**config.mk**
```make
export PLATFORM = ihp-sg13g2
export DESIGN_NAME = shift_seq
export DESIGN_NICKNAME = d
export VERILOG_FILES = /design/src/rtl/shift_pkg.sv /design/src/rtl/seq_down_cnt.sv /design/src/rtl/shift_seq.sv
export SDC_FILE = /design/constraint.sdc
export NUM_CORES = 1
export LEC_CHECK = 0
export BUFFER_PORTS_ARGS = -buffer_cell sg13g2_buf_2
export CAP_MARGIN = 40
export CORE_AREA = 20 20 83 86
export CTS_CLUSTER_DIAMETER = 50
export DETAILED_ROUTE_END_ITERATION = 7
export DIE_AREA = 0 0 103 106
export GPL_ROUTABILITY_DRIVEN = 0
export PLACE_DENSITY_LB_ADDON = 0.3
export SLEW_MARGIN = 20
export SYNTH_ARGS = -nofsm -noshare
export SYNTH_HDL_FRONTEND = slang
export SYNTH_SLANG_ARGS = --single-unit
```
**constraint.sdc**
```tcl
create_clock -name clk -period 2.15 [get_ports clk]
set_input_delay 0.3225 -clock clk [delete_from_list [all_inputs] [get_ports clk]]
set_output_delay 0.3225 -clock clk [all_outputs]
set_load 0.01 [all_outputs]
```
**src/rtl/shift_pkg.sv**
```systemverilog
// Shared types and constants for the shift_reg command sequencer.
package shift_pkg;

    localparam int SR_W = 4;

    localparam logic DIR_RIGHT = 1'b0;
    localparam logic DIR_LEFT  = 1'b1;

    typedef enum logic [1:0] {
        IDLE,
        LOAD,
        SHIFT,
        RESULT
    } seq_state_t;

endpackage

```
**src/rtl/seq_down_cnt.sv**
```systemverilog
// Loadable down-counter holding the remaining shift count of the sequencer.
module seq_down_cnt #(
    parameter int CNT_W = 3
) (
    input  logic             clk,
    input  logic             rst,
    input  logic             load,
    input  logic [CNT_W-1:0] load_val,
    input  logic             dec,
    output logic [CNT_W-1:0] count,
    output logic             is_one
);

    // Saturates at zero so a stray decrement cannot wrap to the maximum count.
    always_ff @(posedge clk or posedge rst) begin
        if (rst) begin
            count <= '0;
        end else if (load) begin
            count <= load_val;
        end else if (dec && (count != '0)) begin
            count <= count - 1'b1;
        end
    end

    assign is_one = (count == CNT_W'(1));

endmodule

```
**src/rtl/shift_seq.sv**
```systemverilog
// Command sequencer driving a 4-bit load/shift register: load, N shifts, return result.
// Optional feature: SHIFT_SEQ_EARLY_STOP_EN stops shifting once the register reads zero.
module shift_seq
    import shift_pkg::*;
#(
    parameter int CNT_W = 3
) (
    input  logic             clk,
    input  logic             rst,
    input  logic             cmd_valid,
    output logic             cmd_ready,
    input  logic [SR_W-1:0]  cmd_data,
    input  logic             cmd_dir,
    input  logic [CNT_W-1:0] cmd_cnt,
    output logic [SR_W-1:0]  d_out,
    output logic             ld,
    output logic             s_cnt,
    output logic             sr,
    output logic             sl,
    input  logic [SR_W-1:0]  q_in,
    output logic             res_valid,
    input  logic             res_ready,
    output logic [SR_W-1:0]  res_data,
    output logic [CNT_W-1:0] res_shifts
);

    seq_state_t       state;
    seq_state_t       state_nx;
    logic [SR_W-1:0]  data_q;
    logic             dir_q;
    logic [CNT_W-1:0] shifts_q;
    logic [CNT_W-1:0] cnt_val;
    logic             cnt_is_one;
    logic             cnt_is_zero;
    logic             cnt_dec;
    logic             shift_go;
    logic             accept;
    logic             load_skip;
    logic             stop_early;

    assign cmd_ready   = (state == IDLE) && !rst;
    assign accept      = cmd_valid && cmd_ready;
    assign cnt_is_zero = (cnt_val == '0);
    assign res_shifts  = shifts_q;

`ifdef SHIFT_SEQ_EARLY_STOP_EN
    // A zero register cannot change by shifting; skip straight to the result.
    assign load_skip  = (data_q == '0);
    assign stop_early = (q_in == '0);
`else
    assign load_skip  = 1'b0;
    assign stop_early = 1'b0;
`endif

    seq_down_cnt #(
        .CNT_W(CNT_W)
    ) u_remaining (
        .clk      (clk),
        .rst      (rst),
        .load     (accept),
        .load_val (cmd_cnt),
        .dec      (cnt_dec),
        .count    (cnt_val),
        .is_one   (cnt_is_one)
    );

    always_ff @(posedge clk or posedge rst) begin
        if (rst) begin
            state <= IDLE;
        end else begin
            state <= state_nx;
        end
    end

    always_ff @(posedge clk or posedge rst) begin
        if (rst) begin
            data_q   <= '0;
            dir_q    <= DIR_RIGHT;
            shifts_q <= '0;
        end else if (accept) begin
            data_q   <= cmd_data;
            dir_q    <= cmd_dir;
            shifts_q <= '0;
        end else if (shift_go) begin
            shifts_q <= shifts_q + 1'b1;
        end
    end

    always_comb begin
        state_nx  = state;
        d_out     = '0;
        ld        = 1'b0;
        s_cnt     = 1'b0;
        sr        = 1'b0;
        sl        = 1'b0;
        res_valid = 1'b0;
        res_data  = '0;
        cnt_dec   = 1'b0;
        shift_go  = 1'b0;
        unique case (state)
            IDLE: begin
                if (accept) begin
                    state_nx = LOAD;
                end
            end
            LOAD: begin
                ld    = 1'b1;
                d_out = data_q;
                if (cnt_is_zero || load_skip) begin
                    state_nx = RESULT;
                end else begin
                    state_nx = SHIFT;
                end
            end
            SHIFT: begin
                if (stop_early) begin
                    state_nx = RESULT;
                end else begin
                    s_cnt    = 1'b1;
                    sr       = (dir_q == DIR_RIGHT);
                    sl       = (dir_q == DIR_LEFT);
                    cnt_dec  = 1'b1;
                    shift_go = 1'b1;
                    if (cnt_is_one) begin
                        state_nx = RESULT;
                    end
                end
            end
            RESULT: begin
                res_valid = 1'b1;
                res_data  = q_in;
                if (res_ready) begin
                    state_nx = IDLE;
                end
            end
            default: state_nx = IDLE;
        endcase
    end

endmodule

```
==> reports/qor.txt, run 1 <==
Period utilisation layout: 0.552
CP required: 1.83 ns
Synth top area cells: dfrbpq_1 53%, and2_1 11%, mux2_1 7.5%
Pin count of the biggest net entering global routing: 9
First-pass GRT wire length: 3.67 mm
Synthesized area: 1200 sq um
Post-synth top area cell: dfrbpq_1
Overflow left after global routing: 0
Lkg Pwr: 148 nW
Core Util, Final: 0.400
DRT Wirelength: 2.43 mm
Die height: 106 um
Initial Util: 0.319
Initial drt markers: 43
Peak supply drop: 0.00270 V
Maximum fanout along the worst path: 8
Post-synth cell types: 19
Synthesis-stage register bit count: 13
Max cap viols: 0
Crit Path Class: flop to primary output
H-Tree Depth: 1
Clock sink count: 13
Setup TNS: 0 ns
Io pins: 33
Post-CTS setup buffers: 0
CTS tree: done
F_max: 0.843 GHz
Row cnt: 16
Worst EP arrival: 0.86 ns
Gate power share: 0.350
Placed cell area: 1480 sq um
Nets: 119
Leading cell type in the layout, fill and taps excluded: buf_2
Sequential power share: 0.569
Cts hold-fix bufs: 0
Final hold violations: 0
# DRC: 0
Slew at the pin with the worst max-slew slack: 0.199 ns
Worst Skew: 0.00602 ns
Vias in the first global route: 548
Synth top area share: 0.529
Unrepaired setup endpoints after global routing: no
Final min period: 1.19 ns
Synthesized Nets: 82
Status: finished clean
Antenna Cells: 0
TAP cells: 0
Final slew viol count: 0
Share of layout cells above drive strength 1: 0.402
Fin area: 1510 sq um
Max-fanout violation count: 0
Max_slew headroom: 0.921
Latest clock arrival within the worst-skew pair: 0.17 ns
Die width: 103 um
Int Power: 0.698 mW
CTS Buffer Depth: 2
Mapped Cells: 66
PortBufs: 32
Final setup viols: 0
Synth-to-layout area growth: 25.5%
Sw Ratio: 0.263
Clk slew on worst S/H paths: 0.08 ns
Core Box Area: 3770 sq um
Sequential area share after synthesis: 0.529
Antenna violations before repair: 0
Clock power frac: 0.081
Post-route ant nets: 0
Gr usage total: 0.0316
Root Buffer: buf_2
CP startpoint kind: flop
DR vias: 524
Num CTS Buffers: 3
Fillers: 246
Routed WL per cell: 23.8 um
Most frequent cells in the layout: 35 x buf_2, 14 x and2_1, 13 x dfrbpq_1
Die Area: 10900 sq um
Sw power: 0.250 mW
HPWL after detailed placement: 2.05 mm
Critical path endpoint category: primary output
Syn Area/Cell: 18.3 sq um
Post-CTS Resized: 0
DR vias/cell: 5.14
Warning count from the yosys run: 1
DRT Pass-1 Iters: 3
Hold Path Class: primary input to flop
P per Cell Area: 627 nW/um^2
[worst max-delay path, stage by stage (launching register included)]
cell and delay (ns):
dfrbpq_1 0.29, nand2b_2 0.16, inv_2 0.07, and2_1 0.09, buf_2 0.08
[path summary, 6_finish.rpt]
| check | start | endpoint | slack (ns) | cells after the start |
|---|---|---|---|---|
| max in group asynchronous | rst | res_shifts[0] | 1.38 | 3 |
| hold / removal | res_ready | state[1] | 0.29 | 2 |
| hold reg to reg | u_remaining.count[2] | u_remaining.count[1] | 0.31 | 2 |
| setup / recovery | state[1] | sl | 0.96 | 4 |
| min in group asynchronous | rst | data_q[3] | 0.53 | 2 |
| setup reg to reg | state[1] | dir_q | 1.13 | 4 |
[final cells by class]
| type | count | area, sq um | area share |
|---|---|---|---|
| clock buffer | 3 | 27.2 | 0.0180 |
| clock inverter | 1 | 5.44 | 0.00360 |
| inverter | 3 | 18.1 | 0.0120 |
| multi-input combinational | 48 | 519 | 0.343 |
| sequential | 13 | 637 | 0.421 |
| timing repair buffer | 34 | 305 | 0.202 |
[metrics by stage]
stage / hold slack (ns) / worst slack (ns) / power (mW) / std cells
after floorplan: 0.278 / 1.23 / 0.763 / 66
after detailed placement: 0.308 / 1.02 / 0.884 / 98
after CTS: 0.289 / 0.949 / 0.961 / 102
after global routing: 0.270 / 0.861 / 1.01 / 102
after global placement: 0.295 / 1.07 / 0.883 / 98
final: 0.289 / 0.964 / 0.948 / 102
[synthesized netlist by cell type (all sizes together)]
library cell / instances
nand3: 2
inv: 3
and2: 14
mux2: 7
o21ai: 1
buf: 2
dfrbpq: 13
nor2: 5
nand2: 4
xnor2: 3
nor2b: 2
a21oi: 6
nor3: 3
nand2b: 1
[kinds of logic (layout without fill, tap and decap cells)]
kind of cell,after synthesis,in the layout,share of synthesized area
compound gates,7,7,0.0527
xor+xnor,3,3,0.0361
buf+inv,5,41,0.0407
flops,13,13,0.529
mux,7,7,0.108
simple gates,31,31,0.233
[flip-flops by register name, summed over array words and instances (netlist names)]
signal             count
res_shifts             3
state                  2
data_q                 4
u_remaining.count      3
dir_q                  1
[power groups by stage]
stage	clock [mW]	combinational [mW]	sequential [mW]
detailed placement	0	0.337	0.547
floorplan	0	0.222	0.540
CTS	0.0803	0.341	0.540
global placement	0	0.336	0.547
global route	0.0912	0.366	0.549
finish	0.0765	0.332	0.539
[metal layers]
| metal | GRT usage | vias up | routed length (um) |
|---|---|---|---|
| Metal3 | 0.0451 | 4 | 1020 |
| Metal2 | 0.0878 | 223 | 1400 |
| Metal1 | - | 297 | - |
| Metal5 | 0 | - | 0 |
| Metal4 | 0 | 0 | 13 |
Note: power is estimated with default switching activity, not from simulation.
==> inputs of run 2 (changes only) <==
--- a/config.mk
+++ b/config.mk
@@ -5,6 +5,7 @@
 export SDC_FILE = /design/constraint.sdc
 export NUM_CORES = 1
 export LEC_CHECK = 0
+export ABC_AREA = 1
 export BUFFER_PORTS_ARGS = -buffer_cell sg13g2_buf_2
 export CAP_MARGIN = 40
 export CORE_AREA = 20 20 83 86
==> constraint.sdc (replaced) <==
create_clock -name clk -period 1.05 [get_ports clk]
set_input_delay 0.1575 -clock clk [delete_from_list [all_inputs] [get_ports clk]]
set_output_delay 0.1575 -clock clk [all_outputs]
set_load 0.01 [all_outputs]
==> run 2 against run 1 <==
Flip-flop and latch count did not move. Wire length grew 12%. Sequential power up 110%. Critical endpoint is now s_cnt. First-iteration DRC count shrank 44%. Via count grew 25%. Largest cell class unchanged. Final area rose by 9.0%. Sequential share of layout area decreased by 3.3 points.
==> reports/qor.txt, run 2 <==
F_max: 1.03 GHz
Final min period: 0.969 ns
Pin count of the biggest net entering global routing: 9
Hold Path Class: primary input to flop
Post-synth top area cell: dfrbpq_1
Post-synth top cells: 13 x dfrbpq_1, 13 x inv_1, 13 x nor2_1
Max FFs per register: 4
Latest clock arrival within the worst-skew pair: 0.17 ns
Clock power frac: 0.078
Synthesis-stage register bit count: 13
Status: finished clean
Peak supply drop: 0.00739 V
Maximum fanout along the worst path: 6
Antenna Cells: 0
Slowest CP cell: dfrbpq_2
DRT Wirelength: 2.71 mm
Synth-to-layout area growth: 26.3%
Core Box Area: 3770 sq um
Cell family with most CP delay: buffers and inverters
# DRC: 0
Overflow left after global routing: 0
Synthesized Nets: 104
CP required: 0.89 ns
Synth top area cells: dfrbpq_1 49%, nor2_1 7.2%, nor2b_1 6.3%
Unrepaired setup endpoints after global routing: no
Row cnt: 16
Clk slew on worst S/H paths: 0.08 ns
Lkg Pwr: 139 nW
DR vias/cell: 4.98
Largest register by flop count: data_q
First-pass GRT wire length: 4.18 mm
Max cap viols: 0
Warning count from the yosys run: 1
Fillers: 247
Most frequent cells in the layout: 36 x buf_2, 13 x inv_1, 13 x nor2_1
Gr usage total: 0.0347
Syn Area/Cell: 14.8 sq um
Routed WL per cell: 20.5 um
TAP cells: 0
Cell chain of the critical path: inv_2 > nor2_2 > buf_2 > buf_1 > buf_2
Antenna violations before repair: 0
Max-fanout violation count: 0
Ys flop type: dfrbpq_1
Io pins: 33
DR vias: 657
P per Cell Area: 1270 nW/um^2
Share of layout cells above drive strength 1: 0.333
Die Area: 10900 sq um
Synth top area share: 0.488
Die height: 106 um
Critical path endpoint category: primary output
Max_slew headroom: 0.909
DRT Pass-1 Iters: 4
Pre-CTS setup slack: 0.154 ns
Setup TNS: 0 ns
Crit-path max cell delay: 0.24 ns
CTS Buffer Depth: 2
Gate power share: 0.393
Die width: 103 um
CTS tree: done
Num CTS Buffers: 3
CP bufs+invs: 4
Worst EP arrival: 0.81 ns
Overall Power: 2.10 mW
Hold WS: 0.154 ns
Vias in the first global route: 694
Nets: 149
PortBufs: 32
Leading cell type in the layout, fill and taps excluded: buf_2
Sequential area share after synthesis: 0.488
Cts hold-fix bufs: 0
Final slew viol count: 0
Sequential power share: 0.529
Most frequent CP cell: buf_2
Final setup viols: 0
Crit Path Class: flop to primary output
Int Power: 1.46 mW
Mapped Cells: 88
H-Tree Depth: 1
Clock sink count: 13
Synthesized area: 1300 sq um
HPWL after detailed placement: 2.26 mm
Sw Ratio: 0.303
Initial Util: 0.346
Final hold violations: 0
Period utilisation layout: 0.922
Worst Skew: 0.00496 ns
Initial drt markers: 24
Sw power: 0.636 mW
Post-route ant nets: 0
Post-synth cell types: 16
Slew at the pin with the worst max-slew slack: 0.228 ns
Final setup margin: 0.0815 ns
Root Buffer: buf_2
CP startpoint kind: flop
## run 2: cell count changes after synthesis, moves of 5 or more
cell / before / now
and2_1: 14 / 0
inv_1: 2 / 13
nand3_1: 2 / 7
nor2_1: 5 / 13
nor2b_1: 2 / 9
nand2_1: 3 / 10
## run 2: routing by layer
layer / track usage / vias to the layer above / wire length (um)
Metal5: 0 / - / 0
Metal4: 0 / 0 / 32
Metal3: 0.0606 / 4 / 1300
Metal2: 0.0809 / 280 / 1370
Metal1: - / 373 / -
## run 2: worst paths after layout
check,start,endpoint,slack (ns),cells past startpoint
max,state[1],s_cnt,0.08,5
min,cmd_data[1],data_q[1],0.15,3
max reg2reg,state[1],res_shifts[2],0.13,8
min reg2reg,data_q[1],data_q[1],0.31,2
max in group asynchronous,rst,u_remaining.count[0],0.52,3
min in group asynchronous,rst,state[1],0.23,2
## run 2: kinds of logic (layout without fill, tap and decap cells)
| group | count (synthesis) | after routing | share of synthesized area |
|---|---|---|---|
| simple gates | 47 | 47 | 0.302 |
| mux | 3 | 3 | 0.0417 |
| flops | 13 | 13 | 0.488 |
| buf+inv | 16 | 60 | 0.106 |
| compound gates | 9 | 9 | 0.0626 |
## run 2: area by class of cell
| cell class | count | area, sq um | area share |
|---|---|---|---|
| Sequential cell | 13 | 640 | 0.389 |
| Inverter | 14 | 79.8 | 0.0485 |
| Timing Repair Buffer | 42 | 365 | 0.221 |
| Clock inverter | 1 | 5.44 | 0.00330 |
| Multi-Input combinational cell | 59 | 530 | 0.322 |
| Clock buffer | 3 | 27.2 | 0.0165 |
## run 2: timing repair
action,CTS,global route
setup buffers,0,4
endpoints found under the setup margin,2,6
pin swaps,0,1
gates resized for setup,1,2
## run 2: worst reg2reg max path: stages, from the launching register on
cell      delay (ns)
dfrbpq_2        0.24
inv_2           0.04
nor2_2          0.08
buf_2           0.12
buf_1           0.09
nand2_2         0.06
nor2b_2         0.07
o21ai_1         0.07
nor2b_1         0.05
## run 2: power by group through the flow
stage	Combinational, mW	Clock (mW)	Sequential [mW]
6_report	0.826	0.163	1.11
5_1_grt	0.934	0.181	1.13
4_1_cts	0.795	0.169	1.11
3_5_place_dp	0.793	0	1.12
3_3_place_gp	0.786	0	1.11
2_1_floorplan	0.513	0	1.10
## run 2: metrics by stage
| step | instance area (sq um) | utilization | std cells |
|---|---|---|---|
| 6_report | 1650 | 0.437 | 132 |
| 5_1_grt | 1650 | 0.437 | 132 |
| 4_1_cts | 1610 | 0.427 | 128 |
| 3_5_place_dp | 1580 | 0.418 | 124 |
| 3_3_place_gp | 1580 | 0.418 | 124 |
| 2_1_floorplan | 1300 | - | 88 |
==> inputs of run 3 (changes only) <==
==> constraint.sdc (replaced) <==
create_clock -name clk -period 1 [get_ports clk]
set_input_delay 0.15 -clock clk [delete_from_list [all_inputs] [get_ports clk]]
set_output_delay 0.15 -clock clk [all_outputs]
set_load 0.01 [all_outputs]
==> run 3 against run 2 <==
Via count shrank 1.2%. Largest power group unchanged. Cell count shrank 0.76%. Highest routed layer unchanged. Non-clock buffer count shrank 1. First-iteration DRC count shrank 8.3%. Sequential power grew 5%.
==> reports/qor.txt, run 3 (synthesized netlist as in run 2, its figures left out) <==
Fin area: 1660 sq um
Routed WL per cell: 21.8 um
Metal4 routed WL: 31 um
Sequential cell area: 640 sq um
Sequential power share: 0.523
Wl on Metal2: 1.42 mm
Setup TNS: 0 ns
Final min period: 0.920 ns
Worst r2r path cells: 6
Worst Hold End: data_q[1]
DRT Pass-1 Iters: 4
Clk slew on worst S/H paths: 0.07 ns
CTS tree: done
Hold Path Class: primary input to flop
Placed cell area: 1580 sq um
Clock sink count: 13
# DRC: 0
Lkg Pwr: 137 nW
Reg2reg end: u_remaining.count[2]
TAP cells: 0
Vias in the first global route: 719
Int Power: 1.54 mW
CP required: 0.85 ns
Hold depth: 3
P per Cell Area: 1350 nW/um^2
Unrepaired setup endpoints after global routing: yes
Slowest CP cell: dfrbpq_2
GRT Metal2 Usage: 0.0910
Post-route ant nets: 0
Root Buffer: buf_2
Max_slew headroom: 0.912
Core Box Area: 3770 sq um
Cts hold-fix bufs: 0
Area of the multi-input gates: 544 sq um
Core Util, Final: 0.439
Most Used Layer, Global Route: Metal2
Largest register by flop count: data_q
Peak supply drop: 0.00604 V
PortBufs: 32
DR vias/cell: 4.95
Sw power: 0.696 mW
Latest clock arrival within the worst-skew pair: 0.17 ns
F_max: 1.09 GHz
Critical path endpoint category: primary output
Hold path start: cmd_data[1]
Gr usage total: 0.0381
Crit-path max cell delay: 0.24 ns
Clock power frac: 0.076
Leading cell type in the layout, fill and taps excluded: buf_2
Row cnt: 16
Max-fanout violation count: 0
Initial drt markers: 22
Metal4 Use GR: 0
Num CTS Buffers: 3
Fillers: 256
HPWL after detailed placement: 2.40 mm
Max FFs per register: 4
First-pass GRT wire length: 4.38 mm
Max cap viols: 0
Gate power share: 0.401
Nets: 148
Die height: 106 um
H-Tree Depth: 1
R2r startpoint: state[0]
Maximum fanout along the worst path: 6
Cell chain of the critical path: nand2_1 > nor2b_1 > buf_2
Die width: 103 um
DRT Wirelength: 2.86 mm
Slew at the pin with the worst max-slew slack: 0.220 ns
Sw Ratio: 0.311
Antenna Cells: 0
Period utilisation layout: 0.920
Crit Path Class: flop to primary output
Final slew viol count: 0
CTS Buffer Depth: 2
Final setup viols: 0
Worst Skew: 0.000683 ns
Share of layout cells above drive strength 1: 0.374
Pin count of the biggest net entering global routing: 9
Metal3 Usage GRT: 0.0652
Most frequent cells in the layout: 36 x buf_2, 12 x inv_1, 11 x dfrbpq_1
R2R Setup Slk: 0.10 ns
Cell family with most CP delay: simple AND/OR/NAND/NOR gates
Status: finished clean
Initial Util: 0.346
Final hold violations: 0
CP startpoint kind: flop
Io pins: 33
Routed length on Metal3: 1.41 mm
Antenna violations before repair: 0
Overflow left after global routing: 0
Worst EP arrival: 0.77 ns
Die Area: 10900 sq um
CP bufs+invs: 1
Synth-to-layout area growth: 27.0%
DR vias: 649
## run 3: through the flow
stage	power, mW	std cells	hold slack, ns	setup WS (ns)
after floorplan	1.70	88	0.264	0.0731
after global placement	2.00	124	0.280	0.146
after detailed placement	2.02	124	0.289	0.103
after CTS	2.21	130	0.144	0.00981
after global routing	2.42	131	0.136	-0.0128
final	2.24	131	0.151	0.0803
## run 3: layout make-up
type / count / area share
clock buffers: 3 / 0.0164
clock inverters: 1 / 0.00329
inverters: 14 / 0.0493
multi-input cells: 59 / 0.329
flip-flops and latches: 13 / 0.387
repair buffers: 41 / 0.216
## run 3: metal layers
layer,vias up,part of all wire
Metal3,4,0.49
Metal5,-,0
Metal2,274,0.50
Metal4,0,0.011
Metal1,371,-
## run 3: worst reg2reg max path, delay by kind of cell, from the launching register on
| kind | cells | stage delay (ns) |
|---|---|---|
| DFF | 1 | 0.23 |
| AOI/OAI and AO/OA | 1 | 0.07 |
| and+or+nand+nor | 3 | 0.23 |
| buffers and inverters | 2 | 0.25 |
## run 3: worst max path at each step
| stage | from | end | slack (ns) | depth (start not counted) |
|---|---|---|---|---|
| after floorplan | rst | u_remaining.count[1] | 0.07 | 6 |
| after global placement | state[1] | u_remaining.count[2] | 0.15 | 6 |
| after detailed placement | state[0] | u_remaining.count[0] | 0.10 | 6 |
| after CTS | state[1] | sl | 0.01 | 5 |
| after global routing | state[0] | res_data[0] | -0.01 | 3 |
| final | state[0] | res_data[0] | 0.08 | 3 |
## run 3: power by group through the flow
stage / registers [mW] / logic (mW) / clock network (mW)
after floorplan: 1.16 / 0.538 / 0
after global placement: 1.17 / 0.828 / 0
after detailed placement: 1.18 / 0.843 / 0
after CTS: 1.16 / 0.873 / 0.177
after global routing: 1.19 / 1.02 / 0.200
final: 1.17 / 0.898 / 0.170
## run 3: what timing repair did
| action | 4_1_cts | 5_1_grt |
|---|---|---|
| cloned | 0 | 0 |
| gates resized for setup | 1 | 8 |
| setup buffers | 2 | 1 |
| pin swaps | 1 | 0 |
| endpoints found under the setup margin | 7 | 16 |
